**src/rtl/ffn_pkg.sv**
```systemverilog
// ---------------------------------------------------------------------------
// ffn_pkg
// Shared constants for the FFN requantization datapath.
//   FRAC_BITS / DATA_WIDTH : Q6.10 output and bias format
//   ACC_WIDTH              : default matrix-multiply accumulator width (Q12.20)
//   Q_MAX / Q_MIN          : Q6.10 saturation bounds
//   ROUND_HALF             : half-LSB of the Q6.10 result, in accumulator units
// ---------------------------------------------------------------------------
package ffn_pkg;
   localparam int FRAC_BITS  = 10;
   localparam int DATA_WIDTH = 16;
   localparam int ACC_WIDTH  = 32;

   localparam logic signed [DATA_WIDTH-1:0] Q_MAX = 16'sh7FFF;
   localparam logic signed [DATA_WIDTH-1:0] Q_MIN = 16'sh8000;

   localparam int ROUND_HALF = 1 << (FRAC_BITS - 1);
endpackage

```
**src/rtl/ffn_acc_requant_if.sv**
```systemverilog
// ---------------------------------------------------------------------------
// ffn_acc_requant_if
// Streaming bus of the requantizer: accumulator input handshake and the
// Q6.10 output handshake towards the GELU stage, plus per-beat sideband.
//   acc_in/acc_valid/acc_ready : accumulator words in (Q12.20)
//   x_out/x_valid/x_ready      : requantized words out (Q6.10)
//   col_idx/row_last/sat_flag  : sideband travelling with x_out
// Modports: master = producer of acc_in / consumer of x_out,
//           slave  = the requantizer itself.
// ---------------------------------------------------------------------------
interface ffn_acc_requant_if #(
   parameter int ACC_WIDTH  = ffn_pkg::ACC_WIDTH,
   parameter int DATA_WIDTH = ffn_pkg::DATA_WIDTH,
   parameter int COL_W      = 6
);
   logic [ACC_WIDTH-1:0]  acc_in;
   logic                  acc_valid;
   logic                  acc_ready;
   logic [DATA_WIDTH-1:0] x_out;
   logic                  x_valid;
   logic                  x_ready;
   logic [COL_W-1:0]      col_idx;
   logic                  row_last;
   logic                  sat_flag;

   modport master (
      output acc_in, acc_valid, x_ready,
      input  acc_ready, x_out, x_valid, col_idx, row_last, sat_flag
   );

   modport slave (
      input  acc_in, acc_valid, x_ready,
      output acc_ready, x_out, x_valid, col_idx, row_last, sat_flag
   );
endinterface

```
**src/rtl/q_requant_sat.sv**
```systemverilog
// ---------------------------------------------------------------------------
// q_requant_sat
// Combinational Q12.20(+1 bit) -> Q6.10 conversion: optional round,
// arithmetic shift right by FRAC_BITS, saturate to the Q6.10 range.
//   sum   in  ACC_WIDTH+1  signed biased accumulator sum
//   q_out out DATA_WIDTH   requantized value
//   sat   out 1            value was clamped
// Build option: FFN_REQ_ROUND_EN defined -> add half an output LSB before
// the shift (round half toward +inf); undefined -> floor.
// ---------------------------------------------------------------------------
module q_requant_sat #(
   parameter int ACC_WIDTH  = ffn_pkg::ACC_WIDTH,
   parameter int DATA_WIDTH = ffn_pkg::DATA_WIDTH,
   parameter int FRAC_BITS  = ffn_pkg::FRAC_BITS
) (
   input  logic signed [ACC_WIDTH:0]  sum,
   output logic [DATA_WIDTH-1:0]      q_out,
   output logic                       sat
);
   import ffn_pkg::*;

   // One guard bit above the sum so the rounding add can never wrap.
   localparam int RW = ACC_WIDTH + 2;

   logic signed [RW-1:0]       rounded;
   logic signed [RW-1:0]       shifted;
   logic [RW-DATA_WIDTH:0]     hi_bits;

`ifdef FFN_REQ_ROUND_EN
   assign rounded = RW'(sum) + RW'(ROUND_HALF);
`else
   assign rounded = RW'(sum);
`endif

   assign shifted = rounded >>> FRAC_BITS;

   // The result fits in DATA_WIDTH bits only if every bit from the output
   // sign bit upward is a copy of the same value.
   assign hi_bits = shifted[RW-1:DATA_WIDTH-1];
   assign sat     = !((&hi_bits) || !(|hi_bits));

   always_comb begin
      q_out = shifted[DATA_WIDTH-1:0];
      if (sat) begin
         q_out = hi_bits[RW-DATA_WIDTH] ? DATA_WIDTH'(Q_MIN) : DATA_WIDTH'(Q_MAX);
      end
   end
endmodule

```
**src/rtl/ffn_acc_requant.sv**
```systemverilog
// ---------------------------------------------------------------------------
// ffn_acc_requant
// Requantizer in front of the GELU lookup. Adds a per-column Q6.10 bias to
// each Q12.20 accumulator word, rounds/shifts/saturates to Q6.10 and streams
// the result out with column position and saturation sideband.
// Ports:
//   clk, rst_n        clock, asynchronous active-low reset
//   bias_we/addr/data bias table write port (table is not reset)
//   col_clr           synchronous clear of the column counter
//   bus (slave)       acc_* input handshake, x_* output handshake + sideband
//   sat_count         saturating count of delivered saturated beats
// Two register stages: stage 1 holds the biased sum, stage 2 is the output.
// Both advance together on en = !x_valid || x_ready.
// Build option: FFN_REQ_ROUND_EN (see q_requant_sat).
// ---------------------------------------------------------------------------
module ffn_acc_requant #(
   parameter int  ACC_WIDTH  = ffn_pkg::ACC_WIDTH,
   parameter int  DATA_WIDTH = ffn_pkg::DATA_WIDTH,
   parameter int  FRAC_BITS  = ffn_pkg::FRAC_BITS,
   parameter int  NUM_COLS   = 64,
   localparam int COL_W      = $clog2(NUM_COLS)
) (
   input  logic                  clk,
   input  logic                  rst_n,
   input  logic                  bias_we,
   input  logic [COL_W-1:0]      bias_addr,
   input  logic [DATA_WIDTH-1:0] bias_data,
   input  logic                  col_clr,
   ffn_acc_requant_if.slave      bus,
   output logic [15:0]           sat_count
);
   import ffn_pkg::*;

   localparam int               SUM_W    = ACC_WIDTH + 1;
   localparam logic [COL_W-1:0] LAST_COL = COL_W'(NUM_COLS - 1);

   // ---------------- handshake ----------------
   logic en;
   logic accept;

   logic                  x_valid_reg;
   logic [DATA_WIDTH-1:0] x_out_reg;
   logic [COL_W-1:0]      col_idx_reg;
   logic                  row_last_reg;
   logic                  sat_flag_reg;
   logic [15:0]           sat_count_reg;

   assign en            = !x_valid_reg || bus.x_ready;
   assign accept        = bus.acc_valid && en;
   assign bus.acc_ready = en;

   // ---------------- column counter ----------------
   logic [COL_W-1:0] col_cnt_reg;
   logic [COL_W-1:0] col_cnt_next;
   logic [COL_W-1:0] beat_col;

   // A clear coinciding with an accept makes that beat column 0.
   always_comb begin
      beat_col     = col_clr ? '0 : col_cnt_reg;
      col_cnt_next = col_cnt_reg;
      if (accept) begin
         col_cnt_next = (beat_col == LAST_COL) ? '0 : beat_col + 1'b1;
      end else if (col_clr) begin
         col_cnt_next = '0;
      end
   end

   // ---------------- bias table ----------------
   // Combinational read: a same-cycle write to the accepted column is not
   // yet visible, so that beat sees the old bias.
   logic [DATA_WIDTH-1:0] bias_mem [NUM_COLS];
   logic [DATA_WIDTH-1:0] bias_rd;

   always_ff @(posedge clk) begin
      if (bias_we) begin
         bias_mem[bias_addr] <= bias_data;
      end
   end

   assign bias_rd = bias_mem[beat_col];

   // ---------------- stage 1: bias add ----------------
   logic signed [DATA_WIDTH+FRAC_BITS-1:0] bias_shl;
   logic signed [SUM_W-1:0]                acc_ext;
   logic signed [SUM_W-1:0]                sum_next;

   assign bias_shl = {bias_rd, {FRAC_BITS{1'b0}}};
   assign acc_ext  = {bus.acc_in[ACC_WIDTH-1], bus.acc_in};
   assign sum_next = acc_ext + SUM_W'(bias_shl);

   logic                    s1_valid_reg;
   logic signed [SUM_W-1:0] s1_sum_reg;
   logic [COL_W-1:0]        s1_col_reg;
   logic                    s1_last_reg;

   // ---------------- stage 2: requantize ----------------
   logic [DATA_WIDTH-1:0] q_val;
   logic                  q_sat;

   q_requant_sat #(
      .ACC_WIDTH  (ACC_WIDTH),
      .DATA_WIDTH (DATA_WIDTH),
      .FRAC_BITS  (FRAC_BITS)
   ) u_q_requant_sat (
      .sum   (s1_sum_reg),
      .q_out (q_val),
      .sat   (q_sat)
   );

   always_ff @(posedge clk or negedge rst_n) begin
      if (!rst_n) begin
         col_cnt_reg   <= '0;
         s1_valid_reg  <= 1'b0;
         s1_sum_reg    <= '0;
         s1_col_reg    <= '0;
         s1_last_reg   <= 1'b0;
         x_valid_reg   <= 1'b0;
         x_out_reg     <= '0;
         col_idx_reg   <= '0;
         row_last_reg  <= 1'b0;
         sat_flag_reg  <= 1'b0;
         sat_count_reg <= '0;
      end else begin
         col_cnt_reg <= col_cnt_next;

         if (en) begin
            s1_valid_reg <= accept;
            if (accept) begin
               s1_sum_reg  <= sum_next;
               s1_col_reg  <= beat_col;
               s1_last_reg <= (beat_col == LAST_COL);
            end

            x_valid_reg <= s1_valid_reg;
            if (s1_valid_reg) begin
               x_out_reg    <= q_val;
               col_idx_reg  <= s1_col_reg;
               row_last_reg <= s1_last_reg;
               sat_flag_reg <= q_sat;
            end
         end

         // Count on delivery, not on production, so a stalled beat is
         // counted exactly once.
         if (x_valid_reg && bus.x_ready && sat_flag_reg && (sat_count_reg != 16'hFFFF)) begin
            sat_count_reg <= sat_count_reg + 16'd1;
         end
      end
   end

   assign bus.x_valid  = x_valid_reg;
   assign bus.x_out    = x_out_reg;
   assign bus.col_idx  = col_idx_reg;
   assign bus.row_last = row_last_reg;
   assign bus.sat_flag = sat_flag_reg;
   assign sat_count    = sat_count_reg;
endmodule

```
**src/flat_wrapper.sv**
```systemverilog
// flat-port wrapper written by rule: the top's interface ports become plain ports
module ffn_acc_requant_flat import ffn_pkg::*;
#(
   parameter int  ACC_WIDTH  = ffn_pkg::ACC_WIDTH,
   parameter int  DATA_WIDTH = ffn_pkg::DATA_WIDTH,
   parameter int  FRAC_BITS  = ffn_pkg::FRAC_BITS,
   parameter int  NUM_COLS   = 64,
   localparam int COL_W      = $clog2(NUM_COLS)
)
  (clk, rst_n, bias_we, bias_addr, bias_data, col_clr, sat_count, bus_acc_in, bus_acc_valid, bus_x_ready, bus_acc_ready, bus_x_out, bus_x_valid, bus_col_idx, bus_row_last, bus_sat_flag);
  ffn_acc_requant_if #(.ACC_WIDTH(ACC_WIDTH), .DATA_WIDTH(DATA_WIDTH), .COL_W((6))) bus_i ();
  input  logic clk;
  input  logic rst_n;
  input  logic bias_we;
  input  logic [COL_W-1:0] bias_addr;
  input  logic [DATA_WIDTH-1:0] bias_data;
  input  logic col_clr;
  output logic [15:0] sat_count;
  input wire logic [$bits(bus_i.acc_in)-1:0] bus_acc_in;
  input wire logic [$bits(bus_i.acc_valid)-1:0] bus_acc_valid;
  input wire logic [$bits(bus_i.x_ready)-1:0] bus_x_ready;
  output wire logic [$bits(bus_i.acc_ready)-1:0] bus_acc_ready;
  output wire logic [$bits(bus_i.x_out)-1:0] bus_x_out;
  output wire logic [$bits(bus_i.x_valid)-1:0] bus_x_valid;
  output wire logic [$bits(bus_i.col_idx)-1:0] bus_col_idx;
  output wire logic [$bits(bus_i.row_last)-1:0] bus_row_last;
  output wire logic [$bits(bus_i.sat_flag)-1:0] bus_sat_flag;
  assign bus_i.acc_in = bus_acc_in;
  assign bus_i.acc_valid = bus_acc_valid;
  assign bus_i.x_ready = bus_x_ready;
  assign bus_acc_ready = bus_i.acc_ready;
  assign bus_x_out = bus_i.x_out;
  assign bus_x_valid = bus_i.x_valid;
  assign bus_col_idx = bus_i.col_idx;
  assign bus_row_last = bus_i.row_last;
  assign bus_sat_flag = bus_i.sat_flag;
  ffn_acc_requant #(.ACC_WIDTH(ACC_WIDTH), .DATA_WIDTH(DATA_WIDTH), .FRAC_BITS(FRAC_BITS), .NUM_COLS(NUM_COLS)) u_core (.clk(clk), .rst_n(rst_n), .bias_we(bias_we), .bias_addr(bias_addr), .bias_data(bias_data), .col_clr(col_clr), .bus(bus_i), .sat_count(sat_count));
endmodule
```
**config.mk**
```make
export PLATFORM = ihp-sg13g2
export DESIGN_NAME = ffn_acc_requant_flat
export DESIGN_NICKNAME = d
export VERILOG_FILES = /design/src/rtl/ffn_pkg.sv /design/src/rtl/ffn_acc_requant_if.sv /design/src/rtl/q_requant_sat.sv /design/src/rtl/ffn_acc_requant.sv /design/src/flat_wrapper.sv
export SDC_FILE = /design/constraint.sdc
export NUM_CORES = 1
export LEC_CHECK = 0
export ABC_AREA = 1
export BUFFER_PORTS_ARGS = -buffer_cell sg13g2_buf_2
export CORE_MARGIN = 30
export CORE_UTILIZATION = 35
export CTS_CLUSTER_DIAMETER = 40
export CTS_CLUSTER_SIZE = 7
export DETAILED_ROUTE_END_ITERATION = 8
export SETUP_SLACK_MARGIN = 0.2
export SLEW_MARGIN = 5
export SYNTH_ARGS = -nofsm -noshare
export SYNTH_HDL_FRONTEND = slang
export SYNTH_SLANG_ARGS = --single-unit
```
**constraint.sdc**
```tcl
create_clock -name clk -period 2.65 [get_ports clk]
set_input_delay 0.265 -clock clk [delete_from_list [all_inputs] [get_ports clk]]
set_output_delay 0.265 -clock clk [all_outputs]
set_load 0.02 [all_outputs]
```
# Word level (Yosys, flattened, before mapping)
# Memory sizes are Yosys's and may differ from the RTL's.
# Index checks and enable logic that the tools add are counted.
[totals]
reg_bits = 88
ramBits = 1024
input_bits = 60
output_inout_bits = 42
word_cells = 37
n_memories = 1
[classes]
add_sub_neg = 3
n_eq_ne = 2
muxes = 7
n_reduce_logical = 13
[mem_list]
columns = ["name", "words", "word_bits", "rd", "rd_clocked_by_memory_dff", "wr", "line_no", "source"]
rows = [
  ["u_core.bias_mem", 64, 16, 1, 0, 1, "ffn_acc_requant.sv:71", "logic [DATA_WIDTH-1:0] bias_mem [NUM_COLS];"],
]
[op_table]
columns = ["operator", "count"]
rows = [
  ["adder 32 x 26 -> 33 bit", 1],
  ["2-to-1 mux 16 bit", 2],
  ["2-to-1 mux 6 bit", 3],
  ["adder 16 x 1 -> 16 bit (second input constant)", 1],
  ["inequality test 16 bit (second input constant)", 1],
  ["AND reduction 8 bit", 1],
  ["OR reduction 8 bit", 1],
  ["adder 6 x 1 -> 6 bit (second input constant)", 1],
  ["equality test 6 bit (second input constant)", 1],
  ["logical AND 1 bit", 4],
  ["AND reduction 2 bit", 2],
  ["zero test 1 bit", 3],
  ["logical OR 1 bit", 2],
  ["2-to-1 mux 1 bit", 2],
]

# Logic depth before layout (Yosys ltp)
# Gate-level depths: netlist (run 1).
[logic_depth]
depth_word = 4
ltp_mapped = 39
mapped_depth_nobuf = 35

# Modules after synthesis
# Synthesis (run 1) repeated with hierarchy kept, for this count alone.
[unflattened]
cells_unflattened = 5898
area_unflattened_um2 = 97034.1
[by_module_without_submodules]
columns = ["module", "n_inst", "cells_per_inst", "area_each_um2", "seq_area_each_um2"]
rows = [
  ["ffn_acc_requant", 1, 5841, 96486.1, 54475.5],
  ["q_requant_sat", 1, 57, 547.9, 0.0],
]

# Worst setup path before layout (run 1)
# OpenSTA, ideal clock, no wires.
[synth_timing]
kind = "input to register"
from = "in col_clr"
to = "reg u_core.s1_sum_reg[31]"
setup_time_ns = 0.118
t_arrival_ns = 2.609
required_time_ns = 2.532
slack_ns = -0.077
path_stages = 35
n_path_buf = 14
path_cell_list = "buf_8 > inv_8 > nand2_2 > buf_8 > nor2_2 > buf_8 > buf_16 > buf_16 > buf_8 > buf_8 > buf_8 > buf_8 > buf_8 > buf_8 > buf_4 > buf_8 > buf_8 > a22oi_1 > a21oi_1 > o21ai_1 > nand2_1 > a22oi_1 > nand2_1 > nand2_1 > nand2b_1 > nor2_1 > nand3_1 > nand2_2 > nand2_2 > nand2_2 > nand3_1 > nand2_2 > nand2_2 > nand2_2 > nand2_2"
[synth_via]
elab_chain_len = 3
[synth_rtl]
columns = ["element", "line_no", "source"]
rows = [
  ["from (decl)", "flat_wrapper.sv:17", "input logic col_clr;"],
  ["2-to-1 mux 6 bit", "ffn_acc_requant.sv:59", "beat_col = col_clr ? '0 : col_cnt_reg;"],
  ["memory read (64 x 16 bit)", "n/a", ""],
  ["adder 32 x 26 -> 33 bit", "ffn_acc_requant.sv:89", "assign sum_next = acc_ext + SUM_W'(bias_shl);"],
  ["to (signal assigned)", "ffn_acc_requant.sv:129", "s1_sum_reg <= sum_next;"],
  ["to (decl)", "ffn_acc_requant.sv:92", "logic signed [SUM_W-1:0] s1_sum_reg;"],
]
# No other way between the ends.
# A chain may end at the register's enable or synchronous reset.

# Final worst setup path (run 1)
[layout_timing]
from = "reg u_core.col_cnt_reg[0]"
to = "reg u_core.s1_sum_reg[11]"
[layout_via]
elab_chain_len = 3
[layout_rtl]
columns = ["element", "line_no", "source"]
rows = [
  ["from (decl)", "ffn_acc_requant.sv:53", "logic [COL_W-1:0] col_cnt_reg;"],
  ["from (signal assigned)", "ffn_acc_requant.sv:124", "col_cnt_reg <= col_cnt_next;"],
  ["2-to-1 mux 6 bit", "ffn_acc_requant.sv:59", ""],
  ["memory read (64 x 16 bit)", "n/a", ""],
  ["adder 32 x 26 -> 33 bit", "ffn_acc_requant.sv:89", ""],
]
# No other way between the ends.

==> reports/qor.tcl, run 1 <==
set qor(run_status) {finished with violations}
set qor(violations) {fanout limit, setup timing}
set qor(totalWireLength_mm) 242
set qor(largest_reg_flops) 1024
set qor(tightestPinTransition_ns) 0.619
set qor(worst-r2r-cell-count) 35
set qor(criticalPathCategory) {reg2reg}
set qor(cp_slowest_stage_delay_ns) 0.21
set qor(grt_pass1_wl_mm) 357
set qor(arrival_ns) 3.68
set qor(cts_max_path_buffers) 4
set qor(cts_root_buf) {sg13g2_buf_16}
set qor(grt_antenna_before_repair) 1
set qor(leakagePower_nw) 10100
set qor(syn-cell-area_sq_mm) 0.0964
set qor(worst_slack_placed_ns) -0.790
set qor(clock_tree_from_tritoncts) {done}
set qor(drc) 0
set qor(grt_usage) 0.0885
set qor(grt_remaining_overflow) 0
set qor(dp_cells) 7583
set qor(worstSkewPairLatency_ns) 0.44
set qor(layout.core_utilization) 0.468
set qor(synth.area.top_cells) {sg13g2_dfrbpq_1, sg13g2_o21ai_1, sg13g2_nand2_1}
set qor(postSynthCellCount) 5883
set qor(worst_path_max_delay_cell) {sg13g2_dfrbpq_2}
set qor(yosysTopAreaCell) {sg13g2_dfrbpq_1}
set qor(critical_path.most_common_cell) {sg13g2_buf_1}
set qor(setup_viol) 21
set qor(worst_ep_required_time_ns) 2.95
set qor(avgViaCountPerCell) 5.86
set qor(final.period_utilization) 1.28
set qor(synth_seq_cells) 1102
set qor(regToRegEndpoint) {u_core.s1_sum_reg[11]$_DFFE_PN0P_}
set qor(cts_made_buffers) 314
set qor(ys_warn_count) 1
set qor(finalWeightedCongestion) 0.494
set qor(vdd.ir_drop.worst_mv) 11.7
set qor(fmax_ghz) 0.296
set qor(timing.hold.worst_path_depth) 6
set qor(power_per_cell_area_mw_per_mm2) 458
set qor(r2r_slack_ns) -0.73
set qor(drt_pre_antenna_iters) 5
set qor(critical_path.reg2reg.startpoint) {u_core.col_cnt_reg[0]$_DFF_PN0_}
set qor(wire_per_inst_um) 29.5
set qor(tritoncts_num_sinks) 1102
set qor(rsz0062_at_grt) {yes}
set qor(grt_max_degree) 17
set qor(netlist-cell-type-count) 36
set qor(layout_setup_ws_ns) -0.732
set qor(synth_top_area_share) 0.560
set qor(die_area_sq_mm) 0.342
set qor(io_buffers) 91
set qor(fillCellCount) 15600
set qor(nNetsFinal) 8114
set qor(place_hpwl_mm) 180
set qor(minimum_clock_period_ns) 3.38
set qor(h-tree-depth) 6
set qor(hold_path_class) {in2reg}
set qor(min_from) {bus_acc_in[30]}
set qor(route.antenna.remaining_nets) 0
set qor(core-area_sq_mm) 0.273
set qor(height_of_the_die_um) 585
set qor(critical_path_source_type) {flip-flop}
set qor(cp-end-kind) {flip-flop}
set qor(start_util) 0.353
set qor(taps) 0
set qor(whs_endpoint) {u_core.s1_sum_reg[32]$_DFFE_PN0P_}
set qor(clock_input_transition_at_the_sequential_cells_of_the_worst_setup_and_hold_paths_ns) 0.02
set qor(timing.final.hold_violations) 0
set qor(slew_headroom) 0.753
set qor(synth.yosys.seq_area_share) 0.560
set qor(floorplan.die.width_um) 585
set qor(fin_worst_skew_ns) 0.0230
set qor(timing.max_cap.violations) 0
set qor(dr_total_vias) 48200
set qor(drv_fanout) 1
set qor(syn_area_per_cell_sq_um) 16.4
set qor(std_cell_rows) 138
set qor(antenna_cells_inserted) 0
set qor(fin_cells) 8212
set qor(ioPinCount) 102
set qor(grt_pass1_vias) 47800
set qor(drtIter0Drc) 2892
set qor(syn_to_final_growth_pct) 32.8
set qor(crit_fanout) 8
set qor(final_slew_viol_count) 0
set qor(post_route_cells_drive_above_1_share) 0.121
==> layout by cell type (no fill, tap or decap), types with 26 or more instances in the layout <==
master           count
sg13g2_buf_8       117
sg13g2_buf_16      359
sg13g2_nor3_1       26
sg13g2_buf_4        82
sg13g2_buf_1       983
sg13g2_tiehi      1024
sg13g2_xnor2_1      26
sg13g2_nor2_1       77
sg13g2_o21ai_1    1122
sg13g2_nand2_2      62
sg13g2_buf_2       277
sg13g2_a221oi_1     39
sg13g2_inv_1       122
sg13g2_nand3_1     576
sg13g2_inv_2        46
sg13g2_dfrbpq_1   1100
sg13g2_a21oi_1     173
sg13g2_a22oi_1     131
sg13g2_nand2_1    1305
sg13g2_nand2b_1    446
==> cell type report <==
class	count	area, sq um	share of cell area
sequential	1102	54000	0.422
multi-input combinational	4077	35500	0.277
clock buffer	377	16400	0.128
timing repair buffer	1444	13600	0.106
tie	1024	7430	0.0580
clock inverter	97	689	0.00538
inverter	91	533	0.00417
==> cell families after synthesis <==
family	synth area share
and+or+nand+nor	0.215
other	0.0000753
DFF	0.560
muxes	0.00113
buffers and inverters	0.0740
xor gates and xnor gates	0.00602
AOI/OAI and AO/OA	0.144
==> routing by layer <==
| layer | GRT usage | vias up | wire (um) |
|---|---|---|---|
| Metal1 | - | 24100 | - |
| Metal2 | 0.206 | 22400 | 118000 |
| Metal3 | 0.147 | 1583 | 110000 |
| Metal4 | 0.00596 | 31 | 14100 |
| Metal5 | 0 | - | 281 |
==> what timing repair did <==
action / in CTS / in global routing
resized for setup: 70 / 80
setup buffers: 130 / 22
pin swaps: 50 / 48
setup endpoints to repair: 19 / 25
hold buffers: 3 / 0
hold endpoints to repair: 10 / 0
==> Yosys cell counts, drive strengths merged <==
master,number
and2,4
nor2,85
inv,91
nand2b,451
a221oi,39
a21oi,185
nor2b,21
xor2,14
mux2,6
nor3,27
buf,612
nor4,1
xnor2,26
tiehi,1
a21o,2
nand3b,3
o21ai,1122
a22oi,131
dfrbpq,1102
nand4,7
or2,9
and3,1
nand2,1367
nand3,576
==> worst max-delay path by stage <==
stage / from / cells past startpoint / slack (ns) / to
global placement: col_clr / 35 / -0.64 / u_core.s1_sum_reg[31]$_DFFE_PN0P_
floorplan: col_clr / 39 / -0.03 / u_core.s1_sum_reg[31]$_DFFE_PN0P_
global route: u_core.col_cnt_reg[0]$_DFF_PN0_ / 35 / -0.92 / u_core.s1_sum_reg[11]$_DFFE_PN0P_
detailed placement: col_clr / 36 / -0.79 / u_core.s1_sum_reg[31]$_DFFE_PN0P_
finish: u_core.col_cnt_reg[0]$_DFF_PN0_ / 35 / -0.73 / u_core.s1_sum_reg[11]$_DFFE_PN0P_
CTS: u_core.col_cnt_reg[0]$_DFF_PN0_ / 36 / -0.39 / u_core.s1_sum_reg[30]$_DFFE_PN0P_
==> metrics by stage <==
step | setup TNS (ns) | total power, mW | hold WS, ns | area [sq um]
2_1_floorplan | -0.0330 | 29.4 | 0.266 | 104000
3_3_place_gp | -6.59 | 30.9 | 0.274 | 109000
3_5_place_dp | -8.68 | 31.1 | 0.279 | 109000
4_1_cts | -5.63 | 58.4 | 0.0539 | 127000
5_1_grt | -15.44 | 60.1 | 0.0941 | 128000
6_report | -10.77 | 58.6 | 0.216 | 128000
==> where the power goes <==
group	total (mW)	internal (mW)	switching (mW)
Sequential	26.4	25.6	0.821
Combinational	4.97	2.16	2.81
Clock	27.3	19.9	7.37
Total	58.6	47.6	11.0
==> critical path, delay by kind of cell, from the launching register on <==
kind | cells | cell delay (ns)
compound gates | 2 | 0.19
simple gates | 8 | 0.72
xor+xnor | 1 | 0.18
buf+inv | 24 | 1.94
flops | 1 | 0.21
Note: power is estimated with default switching activity, not from simulation.
==> run 2, diff against run 1 <==
--- a/config.mk
+++ b/config.mk
@@ -12,8 +12,10 @@
 export CTS_CLUSTER_DIAMETER = 40
 export CTS_CLUSTER_SIZE = 7
 export DETAILED_ROUTE_END_ITERATION = 8
+export PLACE_DENSITY = 0.53
 export SETUP_SLACK_MARGIN = 0.2
 export SLEW_MARGIN = 5
 export SYNTH_ARGS = -nofsm -noshare
 export SYNTH_HDL_FRONTEND = slang
+export SYNTH_HIERARCHICAL = 1
 export SYNTH_SLANG_ARGS = --single-unit
==> run 2 against run 1 <==
Against the previous run:
- clock skew shrank 0.0090 ns
- critical path type unchanged
- critical path depth increased by 2
- highest routed layer unchanged
- largest cell class unchanged
- clock power is essentially flat
- the run still ends with fanout limit, setup timing unresolved
==> reports/qor.tcl, run 2 <==
set qor(run_status) {finished with violations}
set qor(violations) {fanout limit, setup timing}
set qor(place_hpwl_mm) 189 ;# +5.3%
set qor(cts_made_buffers) 331 ;# +5.4%
set qor(timing.max_cap.violations) 0 ;# unchanged
set qor(die_area_sq_mm) 0.342 ;# about the same
set qor(hold_path_class) {in2reg}
set qor(tritoncts_num_sinks) 1102 ;# unchanged
set qor(r2r_slack_ns) -0.60 ;# +0.13 ns
set qor(fin_worst_skew_ns) 0.0139 ;# -0.00905 ns
set qor(critical_path.most_common_cell) {sg13g2_nand2_2}
set qor(drtIter0Drc) 2401 ;# -17%
set qor(dr_total_vias) 46400 ;# -3.6%
set qor(setup_viol) 20 ;# -4.8%
set qor(grt_antenna_before_repair) 8 ;# +7
set qor(h-tree-depth) 6 ;# unchanged
set qor(syn-cell-area_sq_mm) 0.0964 ;# about the same
set qor(core-area_sq_mm) 0.273 ;# unchanged
set qor(criticalPathCategory) {reg2reg}
set qor(finalPower_mw) 58.9 ;# +0.51%
set qor(cts_root_buf) {sg13g2_buf_16}
set qor(rsz0062_at_grt) {yes}
set qor(tns_ns) -9.78 ;# +0.995 ns
set qor(net-switching-power_mw) 11.1 ;# +1.1%
set qor(drc) 0 ;# unchanged
set qor(crit_fanout) 7 ;# -1
set qor(worst_path_max_delay_cell) {sg13g2_dfrbpq_2}
set qor(grt_remaining_overflow) 0 ;# unchanged
set qor(clock_tree_from_tritoncts) {done}
set qor(worst-r2r-cell-count) 37 ;# +5.7%
set qor(leakagePower_nw) 9960 ;# -0.98%
set qor(hold-worst-slack_ns) 0.117 ;# -0.0987 ns
set qor(arrival_ns) 3.57 ;# -0.11 ns
set qor(slew_headroom) 0.672 ;# -0.0808
set qor(worst_ep_required_time_ns) 2.97 ;# +0.02 ns
set qor(syn_area_per_cell_sq_um) 16.4 ;# about the same
set qor(final_cell_mix) {sg13g2_nand2_1, sg13g2_o21ai_1, sg13g2_dfrbpq_1}
set qor(path_delay_family) {simple AND/OR/NAND/NOR gates}
set qor(post_route_cells_drive_above_1_share) 0.126 ;# +0.00459
set qor(internal-power_mw) 47.8 ;# +0.37%
set qor(setup.worst_path.start) {u_core/col_cnt_reg[1]$_DFF_PN0_}
set qor(grt_usage) 0.0914 ;# +0.00293
set qor(min_from) {bus_acc_in[10]}
set qor(layout_setup_ws_ns) -0.599 ;# +0.133 ns
set qor(totalWireLength_mm) 249 ;# +2.8%
set qor(fmax_ghz) 0.308 ;# +4.1%
set qor(drt_pre_antenna_iters) 5 ;# unchanged
set qor(drv_fanout) 2 ;# +1
set qor(power_per_cell_area_mw_per_mm2) 458 ;# about the same
set qor(route.metal4.wl_mm) 7.02 ;# -50%
set qor(p_comb_frac) 0.084 ;# about the same
set qor(worstPathBufferInverterCount) 6 ;# -75%
set qor(nNetsFinal) 8137 ;# +0.28%
set qor(ys_warn_count) 5 ;# +4
set qor(fillCellCount) 16000 ;# +2.5%
set qor(clock_input_transition_at_the_sequential_cells_of_the_worst_setup_and_hold_paths_ns) 0.02 ;# about the same
set qor(start_util) 0.352 ;# about the same
set qor(wl_metal2_mm) 124 ;# +4.9%
set qor(avgViaCountPerCell) 5.63 ;# -4.0%
set qor(height_of_the_die_um) 585 ;# about the same
set qor(cp_slowest_stage_delay_ns) 0.21 ;# about the same
set qor(final.period_utilization) 1.23 ;# -0.0502
set qor(minimum_clock_period_ns) 3.25 ;# -0.133 ns
set qor(route.antenna.remaining_nets) 0 ;# unchanged
set qor(final_common_cell) {sg13g2_nand2_1}
set qor(ioPinCount) 102 ;# unchanged
set qor(tightestPinTransition_ns) 0.822 ;# +0.203 ns
set qor(timing.hold.worst_path_depth) 3 ;# -3
set qor(final_slew_viol_count) 0 ;# unchanged
set qor(critical_path_source_type) {flip-flop}
set qor(cts_max_path_buffers) 4 ;# unchanged
set qor(cp-end-kind) {flip-flop}
set qor(wire_per_inst_um) 30.2 ;# +2.3%
set qor(worstSkewPairLatency_ns) 0.44 ;# about the same
set qor(dr_wl_metal3_mm) 118 ;# +7.4%
set qor(sw_frac_of_total) 0.189 ;# +0.00109
set qor(largest_reg_flops) 1024 ;# unchanged
set qor(grt_max_degree) 17 ;# unchanged
set qor(clockPowerShare) 0.467 ;# +0.002
set qor(top_signal_layer_used) {Metal5}
set qor(vdd.ir_drop.worst_mv) 18.7 ;# +59%
set qor(timing.final.hold_violations) 0 ;# unchanged
set qor(io_buffers) 91 ;# unchanged
set qor(floorplan.die.width_um) 585 ;# about the same
set qor(taps) 0 ;# unchanged
set qor(grt_pass1_vias) 47600 ;# -0.44%
set qor(postSynthCellCount) 5878 ;# -0.085%
set qor(grt_pass1_wl_mm) 361 ;# +1.2%
set qor(path_depth) 37 ;# +5.7%
set qor(syn_to_final_growth_pct) 33.5
set qor(std_cell_rows) 138 ;# unchanged
set qor(finalWeightedCongestion) 0.486 ;# -1.6%
set qor(power.sequential.fraction) 0.449 ;# about the same
set qor(critical_path.reg2reg.startpoint) {u_core/col_cnt_reg[1]$_DFF_PN0_}
==> run 2: changes by cell type in the layout (fill, tap and decap cells not counted), sizes merged, moves of 10 or more <==
cell    previous run  this run
a22oi            131        97
a21oi            185       196
nand2           1367      1377
nor2b             21        11
nand2b           451       426
a221oi            39        49
o21ai           1122      1144
mux2               6        22
nand3            576       554
inv              188       217
nor2              85       114
==> run 2: metal layers <==
layer	GRT usage	vias up
Metal1	-	24200
Metal4	0.00194	4
Metal5	0	-
Metal2	0.208	21500
Metal3	0.160	771
==> run 2: metrics by stage <==
step | setup WS (ns) | util | instances | cell area [sq um]
after floorplan | 0.00175 | - | 6901 | 104000
after global placement | -0.877 | 0.401 | 7639 | 110000
after detailed placement | -1.08 | 0.401 | 7642 | 110000
after CTS | -0.471 | 0.469 | 8235 | 128000
after global routing | -0.828 | 0.470 | 8246 | 129000
final | -0.599 | 0.470 | 8252 | 129000
==> run 2: worst paths after layout <==
kind,endpoint
worst min-delay path,u_core/s1_sum_reg[10]$_DFFE_PN0P_
worst min register to register,u_core/bias_mem[56][5]$_DFFE_PP_
worst max-delay path,u_core/s1_sum_reg[30]$_DFFE_PN0P_
max in group asynchronous,u_core/s1_col_reg[3]$_DFFE_PN0P_
min in group asynchronous,u_core/bus.x_out[7]$_DFFE_PN0P_
worst max register to register,u_core/s1_sum_reg[30]$_DFFE_PN0P_
==> run 2: repair_timing <==
action | 4_1_cts | 5_1_grt
pin swaps | 38 | 41
resized for setup | 63 | 48
cloned | 0 | 0
hold buffers | 3 | 0
endpoints found under the setup margin | 20 | 21
endpoints found under the hold margin | 8 | 0
setup buffers | 88 | 11
==> run 2: area by class of cell <==
class	count	area (sq um)	area share
flip-flops and latches	1102	54000	0.420
multi-input cells	4078	35500	0.276
clock buffers	379	16400	0.128
repair buffers	1446	13700	0.107
tie cells	1024	7430	0.0578
clock inverters	123	893	0.00694
inverters	94	584	0.00454
diodes	6	32.7	0.000254
==> run 2: power by group through the flow <==
stage | clock network (mW) | registers [mW] | logic (mW)
after floorplan | 0 | 26.4 | 3.11
after global placement | 0 | 26.6 | 4.65
after detailed placement | 0 | 26.6 | 4.71
after CTS | 27.6 | 26.5 | 4.88
after global routing | 28.4 | 26.6 | 5.56
final | 27.5 | 26.4 | 4.97
==> run 2: worst min-delay path: cells and delay by family <==
kind / cells / cell delay, ns
xor+xnor: 1 / 0.10
buf+inv: 1 / 0.09
compound gates: 1 / 0.06
==> run 3, diff against run 2 <==
--- a/config.mk
+++ b/config.mk
@@ -5,7 +5,6 @@
 export SDC_FILE = /design/constraint.sdc
 export NUM_CORES = 1
 export LEC_CHECK = 0
-export ABC_AREA = 1
 export BUFFER_PORTS_ARGS = -buffer_cell sg13g2_buf_2
 export CORE_MARGIN = 30
 export CORE_UTILIZATION = 35
@@ -17,5 +16,4 @@
 export SLEW_MARGIN = 5
 export SYNTH_ARGS = -nofsm -noshare
 export SYNTH_HDL_FRONTEND = slang
-export SYNTH_HIERARCHICAL = 1
 export SYNTH_SLANG_ARGS = --single-unit
==> run 3 against run 2 <==
Against the previous run:
- the run still ends with fanout limit, setup timing unresolved
- die area is 1.5% higher
- via count is 17% lower
- largest power group unchanged
- fmax is 6.4% lower
- clock skew is 0.0075 ns higher
- critical endpoint is now u_core.s1_sum_reg[11]$_DFFE_PN0P_
- hold slack worse by 0.0041 ns
==> reports/qor.tcl, run 3 <==
set qor(run_status) {finished with violations}
set qor(violations) {fanout limit, setup timing}
set qor(cts_max_path_buffers) 4 ;# unchanged
set qor(synth_seq_cells) 1102
set qor(synth_top_area_share) 0.551
set qor(largest_reg_flops) 1024 ;# unchanged
set qor(synth_comb_area_leader) {multiplexers}
set qor(cts_root_buf) {sg13g2_buf_16}
set qor(synth_top_flop_cell) {sg13g2_dfrbpq_1}
set qor(fin_cells) 6570 ;# -20%
set qor(floorplan.die.width_um) 589 ;# +0.77%
set qor(height_of_the_die_um) 589 ;# +0.77%
set qor(syn_area_per_cell_sq_um) 23.2 ;# +42%
set qor(setup_viol) 20 ;# unchanged
set qor(avgViaCountPerCell) 5.89 ;# +4.8%
set qor(place_area_sq_mm) 0.112 ;# +2.1%
set qor(slew_headroom) 0.765 ;# +0.0922
set qor(rsz0062_at_grt) {yes}
set qor(power.sequential.fraction) 0.429 ;# -0.020
set qor(cts_made_buffers) 341 ;# +3.0%
set qor(grt_pass1_wl_mm) 362 ;# +0.20%
set qor(wire_per_inst_um) 39.5 ;# +31%
set qor(worst_path_max_delay_cell) {sg13g2_a221oi_1}
set qor(synth.area.top_cells) {sg13g2_dfrbpq_1, sg13g2_mux2_1, sg13g2_mux4_1}
set qor(io_buffers) 91 ;# unchanged
set qor(xor_xnor_fraction_of_synth_area) 0.00755
set qor(syn-cell-area_sq_mm) 0.0980 ;# +1.7%
set qor(grt_usage) 0.0947 ;# +0.00333
set qor(post_synth_and_or_nand_nor_area_fraction) 0.0601
set qor(route.antenna.remaining_nets) 0 ;# unchanged
set qor(finalPower_mw) 61.4 ;# +4.3%
set qor(grt_max_degree) 17 ;# unchanged
set qor(final_cell_area_sq_mm) 0.131 ;# +2.0%
set qor(yosys.cell_count.top_type) {sg13g2_mux2_1}
set qor(fillCellCount) 15500 ;# -3.4%
set qor(ioPinCount) 102 ;# unchanged
set qor(ys_warn_count) 1 ;# -4
set qor(clock_input_transition_at_the_sequential_cells_of_the_worst_setup_and_hold_paths_ns) 0.02 ;# about the same
set qor(netlist-cell-type-count) 40
set qor(tns_ns) -10.01 ;# -0.237 ns
set qor(crit_fanout) 7 ;# unchanged
set qor(drtIter0Drc) 2010 ;# -16%
set qor(net-switching-power_mw) 11.6 ;# +4.0%
set qor(h-tree-depth) 6 ;# unchanged
set qor(cp_slowest_stage_delay_ns) 0.42 ;# +0.21 ns
set qor(synth_compound_area_frac) 0.0532
set qor(timing.final.hold_violations) 0 ;# unchanged
set qor(hold-worst-slack_ns) 0.113 ;# -0.00413 ns
set qor(layout_setup_ws_ns) -0.820 ;# -0.221 ns
set qor(post_route_cells_drive_above_1_share) 0.156 ;# +0.0306
set qor(worst_ep_required_time_ns) 2.95 ;# -0.02 ns
set qor(taps) 0 ;# unchanged
set qor(sw_frac_of_total) 0.188 ;# -0.000460
set qor(final_common_cell) {sg13g2_mux2_1}
set qor(criticalPathCategory) {reg2reg}
set qor(final.period_utilization) 1.31 ;# +0.0833
set qor(die_area_sq_mm) 0.347 ;# +1.5%
set qor(syn_to_final_growth_pct) 33.9
set qor(grt_remaining_overflow) 0 ;# unchanged
set qor(timing.max_cap.violations) 0 ;# unchanged
set qor(yosysTopAreaCell) {sg13g2_dfrbpq_1}
set qor(internal-power_mw) 49.9 ;# +4.3%
set qor(drv_fanout) 2 ;# unchanged
set qor(tightestPinTransition_ns) 0.590 ;# -0.231 ns
set qor(power_per_cell_area_mw_per_mm2) 468 ;# +2.2%
set qor(drt_pre_antenna_iters) 5 ;# unchanged
set qor(cp-end-kind) {flip-flop}
set qor(dr_total_vias) 38700 ;# -17%
set qor(vdd.ir_drop.worst_mv) 14.6 ;# -22%
set qor(final_cell_mix) {sg13g2_mux2_1, sg13g2_dfrbpq_1, sg13g2_tiehi}
set qor(critical_path.most_common_cell) {sg13g2_buf_1}
set qor(grt_antenna_before_repair) 5 ;# -3
set qor(dp_cells) 5968 ;# -22%
set qor(place_hpwl_mm) 199 ;# +5.2%
set qor(drc) 0 ;# unchanged
set qor(std_cell_rows) 139 ;# +0.72%
set qor(arrival_ns) 3.77 ;# +0.20 ns
set qor(worstSkewPairLatency_ns) 0.45 ;# about the same
set qor(synth.yosys.seq_area_share) 0.551
set qor(grt_pass1_vias) 41300 ;# -13%
set qor(nNetsFinal) 6448 ;# -21%
set qor(totalWireLength_mm) 260 ;# +4.2%
set qor(postSynthCellCount) 4221 ;# -28%
set qor(fin_worst_skew_ns) 0.0214 ;# +0.00748 ns
set qor(clockPowerShare) 0.465 ;# -0.002
set qor(p_comb_frac) 0.105 ;# +0.021
set qor(leakagePower_nw) 10200 ;# +2.7%
set qor(fmax_ghz) 0.288 ;# -6.4%
set qor(clock_tree_from_tritoncts) {done}
set qor(minimum_clock_period_ns) 3.47 ;# +0.221 ns
set qor(hold_path_class) {in2reg}
set qor(tritoncts_num_sinks) 1102 ;# unchanged
set qor(start_util) 0.353 ;# about the same
set qor(critical_path_source_type) {flip-flop}
set qor(core-area_sq_mm) 0.278 ;# +1.6%
set qor(finalWeightedCongestion) 0.499 ;# +2.6%
set qor(muxShareOfSynthArea) 0.273
set qor(final_slew_viol_count) 0 ;# unchanged
set qor(ys_top_cells_by_count) {sg13g2_mux2_1, sg13g2_dfrbpq_1, sg13g2_buf_1, sg13g2_o21ai_1, sg13g2_nand2_1}
[run 3: timing repair]
| item | 4_1_cts | 5_1_grt |
|---|---|---|
| pin swaps | 57 | 28 |
| gates cloned | 0 | 0 |
| hold endpoints to repair | 11 | 0 |
| setup endpoints to repair | 20 | 23 |
| resized for setup | 66 | 18 |
| hold buffers | 7 | 0 |
| setup buffers | 55 | 15 |
[run 3: path summary, 6_finish.rpt]
kind / startpoint / to / slack (ns) / depth (start not counted)
worst min-delay path: bus_acc_in[31] / u_core.s1_sum_reg[32]$_DFFE_PN0P_ / 0.11 / 4
worst max register to register: u_core.col_cnt_reg[0]$_DFF_PN0_ / u_core.s1_sum_reg[11]$_DFFE_PN0P_ / -0.82 / 31
max in group asynchronous: rst_n / u_core.s1_last_reg$_DFFE_PN0P_ / 1.97 / 3
worst max-delay path: u_core.col_cnt_reg[0]$_DFF_PN0_ / u_core.s1_sum_reg[11]$_DFFE_PN0P_ / -0.82 / 31
worst min register to register: u_core.s1_col_reg[5]$_DFFE_PN0P_ / u_core.s1_col_reg[5]$_DFFE_PN0P_ / 0.28 / 2
min in group asynchronous: rst_n / u_core.sat_count[5]$_DFFE_PN0P_ / 0.27 / 2
[run 3: through the flow]
stage | utilization | setup slack, ns
2_1_floorplan | - | -0.103
3_3_place_gp | 0.403 | -0.957
3_5_place_dp | 0.403 | -0.976
4_1_cts | 0.471 | -0.593
5_1_grt | 0.472 | -0.915
6_report | 0.472 | -0.820
[run 3: power by group through the flow]
| stage | clock network, mW | logic, mW | registers [mW] |
|---|---|---|---|
| 2_1_floorplan | 0 | 4.09 | 26.3 |
| 3_3_place_gp | 0 | 6.16 | 26.5 |
| 6_report | 28.6 | 6.48 | 26.4 |
| 3_5_place_dp | 0 | 6.19 | 26.5 |
| 5_1_grt | 29.4 | 6.99 | 26.5 |
| 4_1_cts | 28.6 | 6.43 | 26.4 |
[run 3: per-layer routing]
metal / vias up / part of all wire / GRT usage / wire (um)
Metal4: 35 / 0.031 / 0.00368 / 8070
Metal3: 853 / 0.49 / 0.169 / 126000
Metal2: 18200 / 0.48 / 0.209 / 124000
Metal1: 19600 / - / - / -
Metal5: - / 0.0023 / 0.000369 / 602
[run 3: kinds of logic (layout without fill, tap and decap cells)]
kind of cell,count (synthesis),in the layout
buffers and inverters,530,1854
xor gates and xnor gates,51,51
other,1,1026
and+or+nand+nor,680,680
AOI/OAI and AO/OA,492,492
muxes,1365,1365
DFF,1102,1102
[run 3: layout make-up]
| cell class | count | area, sq um | area share |
|---|---|---|---|
| repair buffers | 1289 | 12800 | 0.0974 |
| flip-flops and latches | 1102 | 54000 | 0.411 |
| inverters | 42 | 234 | 0.00178 |
| clock buffers | 393 | 17100 | 0.130 |
| tie cells | 1024 | 7430 | 0.0566 |
| diodes | 2 | 10.9 | 0.0000830 |
| clock inverters | 130 | 880 | 0.00671 |
| multi-input cells | 2588 | 38800 | 0.296 |
[run 3: worst max-delay path: cells and delay by family (launching register included)]
family                    cells  cell delay [ns]
DFF                           1             0.26
xor gates and xnor gates      2             0.33
AOI/OAI and AO/OA             4             0.72
and+or+nand+nor               3             0.29
buffers and inverters        22             1.74
